File: config.mk
export PLATFORM = asap7
export DESIGN_NAME = tcam_filter_writer
export DESIGN_NICKNAME = d
export VERILOG_FILES = /design/src/rtl/tcam_filter_writer.sv
export SDC_FILE = /design/constraint.sdc
export NUM_CORES = 1
export LEC_CHECK = 0
export BUFFER_PORTS_ARGS = -buffer_cell BUFx4_ASAP7_75t_R
export CAP_MARGIN = 10
export CORE_MARGIN = 1
export CORE_UTILIZATION = 35
export CORNER = TC
export DETAILED_ROUTE_END_ITERATION = 10
export PLACE_DENSITY_LB_ADDON = 0.2
export SYNTH_ARGS = -nofsm -noshare
export SYNTH_HDL_FRONTEND = slang
export SYNTH_SLANG_ARGS = --single-unit
File: constraint.sdc
# times in ps, capacitances in fF
create_clock -name clk -period 780 [get_ports clk]
set_input_delay 156 -clock clk [delete_from_list [all_inputs] [get_ports clk]]
set_output_delay 156 -clock clk [all_outputs]
set_load 2 [all_outputs]
File: src/rtl/tcam_filter_writer.sv
// tcam_filter_writer: programming-side controller for the TCAM snoop filter.
// Accepts INSERT/REMOVE/FLUSH commands, maintains a shadow copy of every
// entry (valid, tag, sharers) and drives the TCAM single-entry write port so
// the array contents track the shadow copy.
//
// Ports:
//   clk, reset          clock (rising edge), asynchronous active-low reset
//   cmd_valid/cmd_ready command handshake (ready only in IDLE)
//   cmd_opcode          INSERT 7'b0000001, REMOVE 7'b0000111, FLUSH 7'b0011011
//   cmd_tag, cmd_nid    tag and one-hot node id of the command
//   wr_en, wr_idx, wr_valid, wr_value, wr_mask, wr_sharers  TCAM write port
//   resp_valid, resp_hit, resp_err                          completion pulse
//   occ, full           valid-entry count / all-valid flag (TCAM_WR_STATS_EN)
//
// Optional feature macro: TCAM_WR_STATS_EN adds the occ/full outputs.
module tcam_filter_writer #(
   parameter int unsigned WIDTH     = 33,
   parameter int unsigned ENTRIES   = 8,
   parameter int unsigned NID_COUNT = 4,
   parameter int unsigned IGN_LSB   = 0
) (
   input  logic                        clk,
   input  logic                        reset,
   input  logic                        cmd_valid,
   output logic                        cmd_ready,
   input  logic [6:0]                  cmd_opcode,
   input  logic [WIDTH-1:0]            cmd_tag,
   input  logic [6:0]                  cmd_nid,
   output logic                        wr_en,
   output logic [$clog2(ENTRIES)-1:0]  wr_idx,
   output logic                        wr_valid,
   output logic [WIDTH-1:0]            wr_value,
   output logic [WIDTH-1:0]            wr_mask,
   output logic [NID_COUNT-1:0]        wr_sharers,
   output logic                        resp_valid,
   output logic                        resp_hit,
   output logic                        resp_err
`ifdef TCAM_WR_STATS_EN
   ,
   output logic [$clog2(ENTRIES+1)-1:0] occ,
   output logic                         full
`endif
);

   localparam int unsigned IDX_W = $clog2(ENTRIES);
   localparam logic [6:0] OP_INSERT = 7'b0000001;
   localparam logic [6:0] OP_REMOVE = 7'b0000111;
   localparam logic [6:0] OP_FLUSH  = 7'b0011011;
   localparam logic [WIDTH-1:0] MASK = (WIDTH'(1) << IGN_LSB) - WIDTH'(1);
   localparam logic [7:0] NID_OK8 = (8'd1 << NID_COUNT) - 8'd1;
   localparam logic [6:0] NID_OK  = NID_OK8[6:0];
   localparam logic [IDX_W-1:0] LAST_IDX = IDX_W'(ENTRIES - 1);

   typedef enum logic [1:0] {
      S_IDLE,
      S_SEARCH,
      S_WRITE,
      S_FLUSH
   } state_t;

   state_t state_q, state_d;

   logic [6:0]       op_q;
   logic [WIDTH-1:0] tag_q;
   logic [6:0]       nid_q;
   logic [IDX_W-1:0] walk_q, walk_d;

   logic                 ent_valid_q [ENTRIES];
   logic [WIDTH-1:0]     ent_tag_q   [ENTRIES];
   logic [NID_COUNT-1:0] ent_sh_q    [ENTRIES];

   logic                 wr_en_d, wr_valid_d, resp_valid_d, resp_hit_d, resp_err_d;
   logic [IDX_W-1:0]     wr_idx_d;
   logic [WIDTH-1:0]     wr_value_d;
   logic [NID_COUNT-1:0] wr_sharers_d;

   logic                 hit, free;
   logic [IDX_W-1:0]     hit_idx, free_idx;
   logic                 cmd_err;
   logic [NID_COUNT-1:0] nid_bit, new_sh;
   logic [WIDTH-1:0]     tag_m;

`ifdef TCAM_WR_STATS_EN
   logic [$clog2(ENTRIES+1)-1:0] occ_d;
`endif

   assign wr_mask = MASK;
   assign tag_m   = tag_q & ~MASK;
   assign nid_bit = nid_q[NID_COUNT-1:0];

   // Command validity: known opcode, exactly one NID bit, within tracked nodes.
   always_comb begin
      cmd_err = 1'b0;
      if (!(op_q == OP_INSERT || op_q == OP_REMOVE || op_q == OP_FLUSH))
         cmd_err = 1'b1;
      if (nid_q == 7'd0 || (nid_q & (nid_q - 7'd1)) != 7'd0)
         cmd_err = 1'b1;
      if ((nid_q & ~NID_OK) != 7'd0)
         cmd_err = 1'b1;
   end

   // Parallel compare and free-slot search; descending loop leaves lowest index.
   always_comb begin
      hit      = 1'b0;
      hit_idx  = '0;
      free     = 1'b0;
      free_idx = '0;
      for (int i = ENTRIES - 1; i >= 0; i--) begin
         if (ent_valid_q[i] && ((ent_tag_q[i] ^ tag_q) & ~MASK) == '0) begin
            hit     = 1'b1;
            hit_idx = IDX_W'(i);
         end
         if (!ent_valid_q[i]) begin
            free     = 1'b1;
            free_idx = IDX_W'(i);
         end
      end
   end

   // Next-state, next-output and shadow-update decode.
   always_comb begin
      state_d      = state_q;
      walk_d       = walk_q;
      wr_en_d      = 1'b0;
      wr_idx_d     = wr_idx;
      wr_valid_d   = wr_valid;
      wr_value_d   = wr_value;
      wr_sharers_d = wr_sharers;
      resp_valid_d = 1'b0;
      resp_hit_d   = 1'b0;
      resp_err_d   = 1'b0;
      new_sh       = ent_sh_q[hit_idx];
`ifdef TCAM_WR_STATS_EN
      occ_d        = occ;
`endif
      case (state_q)
         S_IDLE: begin
            if (cmd_valid) state_d = S_SEARCH;
         end
         S_SEARCH: begin
            state_d = S_WRITE;
            if (cmd_err) begin
               resp_valid_d = 1'b1;
               resp_err_d   = 1'b1;
            end else if (op_q == OP_FLUSH) begin
               wr_en_d      = 1'b1;
               wr_idx_d     = '0;
               wr_valid_d   = 1'b0;
               wr_value_d   = '0;
               wr_sharers_d = '0;
               walk_d       = IDX_W'(1);
               state_d      = S_FLUSH;
            end else if (op_q == OP_INSERT) begin
               resp_valid_d = 1'b1;
               if (hit) begin
                  new_sh       = ent_sh_q[hit_idx] | nid_bit;
                  wr_en_d      = 1'b1;
                  wr_idx_d     = hit_idx;
                  wr_valid_d   = 1'b1;
                  wr_value_d   = tag_m;
                  wr_sharers_d = new_sh;
                  resp_hit_d   = 1'b1;
               end else if (free) begin
                  wr_en_d      = 1'b1;
                  wr_idx_d     = free_idx;
                  wr_valid_d   = 1'b1;
                  wr_value_d   = tag_m;
                  wr_sharers_d = nid_bit;
`ifdef TCAM_WR_STATS_EN
                  occ_d        = occ + 1'b1;
`endif
               end else begin
                  resp_err_d = 1'b1;
               end
            end else begin
               resp_valid_d = 1'b1;
               if (hit) begin
                  new_sh       = ent_sh_q[hit_idx] & ~nid_bit;
                  wr_en_d      = 1'b1;
                  wr_idx_d     = hit_idx;
                  wr_valid_d   = (new_sh != '0);
                  wr_value_d   = tag_m;
                  wr_sharers_d = new_sh;
                  resp_hit_d   = 1'b1;
`ifdef TCAM_WR_STATS_EN
                  if (new_sh == '0) occ_d = occ - 1'b1;
`endif
               end
            end
         end
         S_FLUSH: begin
            wr_en_d      = 1'b1;
            wr_idx_d     = walk_q;
            wr_valid_d   = 1'b0;
            wr_value_d   = '0;
            wr_sharers_d = '0;
            if (walk_q == LAST_IDX) begin
               resp_valid_d = 1'b1;
               state_d      = S_WRITE;
`ifdef TCAM_WR_STATS_EN
               occ_d        = '0;
`endif
            end else begin
               walk_d = walk_q + 1'b1;
            end
         end
         S_WRITE: begin
            state_d = S_IDLE;
         end
         default: state_d = S_IDLE;
      endcase
   end

   // State, command capture, registered outputs and shadow copy.
   always_ff @(posedge clk or negedge reset) begin
      if (!reset) begin
         state_q    <= S_IDLE;
         op_q       <= '0;
         tag_q      <= '0;
         nid_q      <= '0;
         walk_q     <= '0;
         cmd_ready  <= 1'b1;
         wr_en      <= 1'b0;
         wr_idx     <= '0;
         wr_valid   <= 1'b0;
         wr_value   <= '0;
         wr_sharers <= '0;
         resp_valid <= 1'b0;
         resp_hit   <= 1'b0;
         resp_err   <= 1'b0;
         for (int i = 0; i < ENTRIES; i++) begin
            ent_valid_q[i] <= 1'b0;
            ent_tag_q[i]   <= '0;
            ent_sh_q[i]    <= '0;
         end
`ifdef TCAM_WR_STATS_EN
         occ  <= '0;
         full <= 1'b0;
`endif
      end else begin
         state_q    <= state_d;
         walk_q     <= walk_d;
         cmd_ready  <= (state_d == S_IDLE);
         wr_en      <= wr_en_d;
         wr_idx     <= wr_idx_d;
         wr_valid   <= wr_valid_d;
         wr_value   <= wr_value_d;
         wr_sharers <= wr_sharers_d;
         resp_valid <= resp_valid_d;
         resp_hit   <= resp_hit_d;
         resp_err   <= resp_err_d;
         if (state_q == S_IDLE && cmd_valid) begin
            op_q  <= cmd_opcode;
            tag_q <= cmd_tag;
            nid_q <= cmd_nid;
         end
         // Shadow follows every array write at the same edge.
         if (wr_en_d) begin
            ent_valid_q[wr_idx_d] <= wr_valid_d;
            ent_tag_q[wr_idx_d]   <= wr_value_d;
            ent_sh_q[wr_idx_d]    <= wr_sharers_d;
         end
`ifdef TCAM_WR_STATS_EN
         occ  <= occ_d;
         full <= (occ_d == ($clog2(ENTRIES+1))'(ENTRIES));
`endif
      end
   end

endmodule

* Yosys cells after proc, flatten, opt, wreduce, memory -nomap -nowiden *
Index checks and enable logic that the tools add are counted.

operators by class
  add/subtract/negate cells = 2
  multiply operators = 0
  div/mod/pow operators = 0
  magnitude comparators = 3
  equal/unequal tests = 10
  shifts and indexed selects = 0
  muxes and demuxes = 104
  bitwise operators = 14
  reductions and logical operators = 29

operator list
  operator                                                          number
  264-bit bitwise mux                                               1
  33-bit logical NOT                                                8
  33-bit XOR                                                        8
  33-bit two-way mux                                                7
  33-bit demux with 3-bit select                                    1
  3-bit two-way mux                                                 25
  33-bit one-hot mux with 2 select lines                            1
  1-bit two-way mux                                                 46
  4-bit two-way mux                                                 9
  32-bit bitwise mux                                                1
  7-bit nonzero test                                                2
  4-bit binary-select mux with 3-bit select                         1
  4-bit demux with 3-bit select                                     1
  3-bit one-hot mux with 2 select lines                             2
  1-bit logical AND                                                 10
  8-bit bitwise mux                                                 1
  4-bit greater-or-equal comparator (second input constant)         2
  3-bit inverter with 4-bit output                                  2
  2-bit one-hot mux with 4 select lines                             1
  4-bit one-hot mux with 2 select lines                             1
  7-bit bitwise AND                                                 1
  7-bit by 1-bit == test with 1-bit output (second input constant)  1
  7-bit by 3-bit == test with 1-bit output (second input constant)  1
  7-bit by 5-bit == test with 1-bit output (second input constant)  1
  19 further kinds                                                  28

word-level totals
  register bits = 402
  latch bits = 0
  RAM bits = 0
  memory bits (read-only) = 0
  input port bits = 50
  output and inout bits = 79
  word-level logic and storage cells = 200
  memories = 0

* Longest topological paths before layout *
  word-level depth = 23
  depth in mapped cells = 17
  mapped depth without buffers = 13

* Least setup slack after synthesis *
OpenSTA, ideal clock, no wires.

  path type = reg2reg
  from = reg tag_q[27] (netlist: tag_m[27])
  to = reg ent_tag_q[225] in the netlist's numbering
  library setup time = 18.9 ps
  data arrival time = 567.7 ps
  required time = 761.1 ps
  path slack = 193.4 ps
  stages on the path, launching flop included = 18
  period minus slack after synthesis = 586.6 ps
  path through = DFFASRHQNx1 INVx1 BUFx3 OAI22x1 OR4x1 OR4x1 OR4x1 AND4x2 OA211x2 AO221x1 BUFx6f OR3x1 BUFx3 OR3x1 BUFx6f BUFx12f NAND2x1 OA21x2

between the ends
  cells in the longest elaborated chain, start to end = 22

RTL lines
  item                                                                                                                      line      text
  from (decl)                                                                                                               64        logic [WIDTH-1:0] tag_q;
  from (signal assigned)                                                                                                    254       tag_q <= cmd_tag;
  33-bit XOR                                                                                                                109       if (ent_valid_q[i] && ((ent_tag_q[i] ^ tag_q) & ~MASK) == '0) begin
  33-bit logical NOT                                                                                                        109
  1-bit logical AND                                                                                                         109
  3-bit two-way mux or 1-bit two-way mux (tied branches) (8 in a row)                                                       109
  3-bit two-way mux (on tied branches)                                                                                      177, 155
  3-bit two-way mux (*)                                                                                                     153       end else if (op_q == OP_INSERT) begin
  3-bit two-way mux (*)                                                                                                     145       end else if (op_q == OP_FLUSH) begin
  3-bit two-way mux (*)                                                                                                     142       if (cmd_err) begin
  3-bit one-hot mux with 2 select lines (*)                                                                                 136       case (state_q)
  named net wr_idx_d[2]                                                                                                     73        logic [IDX_W-1:0] wr_idx_d;
  3-bit inverter with 4-bit output (not written as such) (*)                                                                260       ent_tag_q[wr_idx_d] <= wr_value_d;
  4-bit greater-or-equal comparator (not written as such) or 4-bit by 1-bit < comparator with 1-bit output (tied branches)  260
  1-bit logical AND (not written as such)                                                                                   260
  33-bit two-way mux (not written as such)                                                                                  260
  33-bit demux with 3-bit select (*)                                                                                        260
  264-bit bitwise mux (*)                                                                                                   260
  to (signal, indexed assignment)                                                                                           260
  to (decl)                                                                                                                 69        logic [WIDTH-1:0] ent_tag_q [ENTRIES];

The timed path passes the listed nets; every way through them passes the cells marked *.
A chain may end at the register's enable or synchronous reset.

* Final worst setup path *
  from = reg tag_q[18] (netlist: tag_m[18])
  to = reg ent_valid_q[1] in the netlist's numbering

between the ends
  cells in the longest elaborated chain, start to end = 23

RTL lines
  item                                                    line  text
  33-bit XOR                                              109
  33-bit logical NOT                                      109
  1-bit logical AND                                       109
  3-bit two-way mux (8 in a row)                          109
  3-bit inverter with 4-bit output (not written as such)  178   new_sh = ent_sh_q[hit_idx] & ~nid_bit;
  4-bit binary-select mux with 3-bit select               178
  4-bit two-way mux (not written as such) (2 in a row)    178
  4-bit bitwise AND                                       178
  4-bit nonzero test                                      181   wr_valid_d = (new_sh != '0);
  1-bit two-way mux                                       177   if (hit) begin
  1-bit two-way mux                                       153
  1-bit two-way mux                                       145
  1-bit two-way mux                                       142
  1-bit one-hot mux with 2 select lines                   136
  8-bit bitwise mux                                       259   ent_valid_q[wr_idx_d] <= wr_valid_d;
  to (signal, indexed assignment)                         259
  to (decl)                                               68    logic ent_valid_q [ENTRIES];

Parallel ways exist; a longest one is shown, timed or not. The select of a mux whose other input is x is not followed.

==> flow_summary.ini <==
[run_status]
status = complete, no violations

[worst_setup_path]
cp-start-kind = register
crit_buf_inv = 1
r2r_setup_slack_ps = 47
reg2reg_from = tag_m[18]$_DFFE_PN0P_
worstPathMaxFanout = 16
r2r-end = ent_valid_q[1]$_DFFE_PN0P_
startpoint = tag_m[18]$_DFFE_PN0P_
cp_top_family = simple AND/OR/NAND/NOR gates
cp.arrival_ps = 817
reg2regPathDepth = 13
max_stage_delay_ps = 106
cp_slowest_cell = DFFASRHQNx1
path_cells = XOR2x2 > OR4x1 > OR5x1 > OR5x1 > OR3x1 > AND4x2 > BUFx3 > NAND2x1 > AOI211x1 > OR3x1 > AO33x2 > OR4x1 > AO22x1
required_ps = 865
path_class = reg -> reg
end_kind = register

[route]
vias = 22900
drt_first_pass_iters = 4
wl_per_cell_um = 3.56
drcViolationCount = 0
wirelength_mm = 9.99
ant_nets = 0
vias_per_cell = 8.14
drt_iter0_markers = 587

[timing]
clock_skew_ps = 11.1
maxSlewHeadroom_pct = 13.9
period_needed_ps = 733
fmax_ghz = 1.37
rsz0062_at_grt = no
worst_pin_slew_ps = 276
setup_viol = 0
maxSlewViolCount = 0
fin_tns_setup_ps = 0
fin_ws_ps = 47.5
hold_viol_final = 0
fin_crit_sh_pct = 93.9

[floorplanning]
num_rows = 110
core_um2 = 887
initial_core_util_pct = 35.3
die_area_um2 = 1020
io_pins = 129
chipHeight_um = 31.9
chipWidth_um = 31.9

[grt]
gr-total-overflow = 0
grt_max_degree = 142
grt_pass1_wl_mm = 13.9
grtUsageTotal_pct = 11.4
first_global_vias = 19400

[placed_design]
gp_congestion = 0.636
portBuffers = 95
dp_hpwl_mm = 7.33
pre_cts_ws_ps = 72.0
dp.cells = 2767

[cts]
cts_sinks = 402
holdBufCountCts = 0
h-tree-depth = 1
cts_tree = built
cts_setup_buffers = 0
cts_root_buffer = BUFx8
numCtsBuffers = 24
cts_resized = 0
cts.reportedPaths.clkPinSlew_ps = 17
cts_buffer_depth = 3
clock_latency_ps = 99

[logic_synthesis]
yosysSeqAreaShare_pct = 48.6
synthDistinctLibCells = 42
syn_area_per_cell_um2 = 0.153
yosys_warnings = 1
ys_ff_latch = 402
synth_cells = 2052
synth_area_um2 = 313

[cells_and_area]
layout_common_cells = DFFASRHQNx1 (402), TIEHIx1 (402), NAND2x1 (321), OA21x2 (304), INVx1 (211)
drive_above_1_share_pct = 30.0
final-instance-count-excl-fill = 2811
area_growth_pct = 13.1
n_antenna_cell = 0
nets = 2567

[power_and_ir_drop]
ir_worst_vdd_mv = 2.27
power.density_nw_per_um2 = 9040
p_leak_uw = 0.237

[flow_run]
maxCapViolCount = 0

[worst_hold_path]
hold_class = in -> async
cell families (layout without fill, tap and decap cells):
| group | after synthesis | after routing | synth area share (%) |
|---|---|---|---|
| buffers and inverters | 378 | 428 | 7.30 |
| DFF | 402 | 402 | 48.6 |
| and+or+nand+nor | 546 | 546 | 15.9 |
| xor gates and xnor gates | 120 | 120 | 6.14 |
| other | 2 | 435 | 0.0279 |
| AOI/OAI and AO/OA | 604 | 604 | 22.0 |
area by class of cell:
| cell class | instances | area (µm²) |
|---|---|---|
| clock inverters | 7 | 0.816 |
| fillers | 4221 | 532 |
| tie cells | 435 | 19.0 |
| flip-flops and latches | 402 | 152 |
| inverters | 216 | 9.54 |
| clock buffers | 37 | 9.29 |
| well taps | 276 | 8.05 |
| multi-input cells | 1270 | 138 |
| repair buffers | 168 | 17.4 |
worst max path at each step:
stage	cells after the start	slack [ps]	endpoint
after CTS	13	60	ent_valid_q[1]$_DFFE_PN0P_
after global placement	13	69	ent_valid_q[0]$_DFFE_PN0P_
after detailed placement	13	72	ent_valid_q[3]$_DFFE_PN0P_
final	13	47	ent_valid_q[1]$_DFFE_PN0P_
after global routing	13	37	ent_valid_q[1]$_DFFE_PN0P_
after floorplan	17	193	ent_tag_q[225]$_DFFE_PN0P_
flip-flops by register name, summed over array words and instances (netlist names), 4 cells and up:
signal / flops
ent_tag_q: 264
ent_sh_q: 32
op_q: 7
wr_value: 33
nid_q: 7
ent_valid_q: 8
wr_sharers: 4
tag_m: 33
where the power goes:
group	total, µW	internal [µW]	switching (µW)
Sequential	1230	939	287
Clock	478	251	227
Combinational	1500	805	696
Total	3200	1990	1210
synthesized netlist by cell type, drive strengths merged:
master | count | area (µm²)
DFFASRHQN | 402 | 152
NAND2 | 321 | 28.1
OA21 | 304 | 31.0
INV | 216 | 9.54
BUF | 162 | 13.4
XOR2 | 83 | 13.3
AO21 | 76 | 6.65
AO22 | 71 | 9.32
AND2 | 60 | 5.25
OR4 | 47 | 4.80
OA22 | 38 | 5.54
XNOR2 | 37 | 5.93
OAI22 | 36 | 5.25
NOR2 | 25 | 2.19
OR3 | 24 | 2.10
AOI22 | 23 | 3.35
AND4 | 22 | 2.26
AND3 | 20 | 1.75
AO221 | 13 | 1.90
OR5 | 10 | 1.17
AOI211 | 8 | 1.40
AOI21 | 8 | 0.933
OA211 | 7 | 0.816
AND5 | 6 | 0.700
NOR3 | 6 | 0.962
AO32 | 5 | 0.583
AO222 | 4 | 0.700
OAI21 | 4 | 0.467
OR2 | 4 | 0.350
AO33 | 3 | 0.437
OA222 | 3 | 0.525
AOI221 | 1 | 0.204
NAND3 | 1 | 0.160
TIEHI | 1 | 0.0437
TIELO | 1 | 0.0437
worst register-to-register path: cells and delay by family (launching register included):
kind                   cells  stage delay (ps)
buffers and inverters      1               34
AND/OR/NAND/NOR            8              391
XOR/XNOR                   1               62
flip-flops                 1              106
AO/OA/AOI/OAI              3              129
through the flow:
step | hold WS (ps) | utilization, % | power, µW | instance area (µm²)
finish | 59.2 | 40.0 | 3200 | 355
global route | 57.6 | 40.0 | 3290 | 355
CTS | 66.4 | 40.0 | 3190 | 355
detailed placement | 66.2 | 38.8 | 2710 | 345
global placement | 62.8 | 38.8 | 2710 | 345
floorplan | 60.5 | - | 2410 | 332
per-layer routing:
| layer | track usage [%] | vias to the layer above | wire (µm) |
|---|---|---|---|
| M1 | - | 7379 | - |
| M2 | 27.4 | 13500 | 3650 |
| M3 | 23.6 | 1821 | 4940 |
| M4 | 2.59 | 181 | 1130 |
| M5 | 2.12 | 0 | 272 |
| M6 | 0 | 0 | 0 |
| M7 | 0 | - | 0 |
Power figures use the tool's default switching activity.
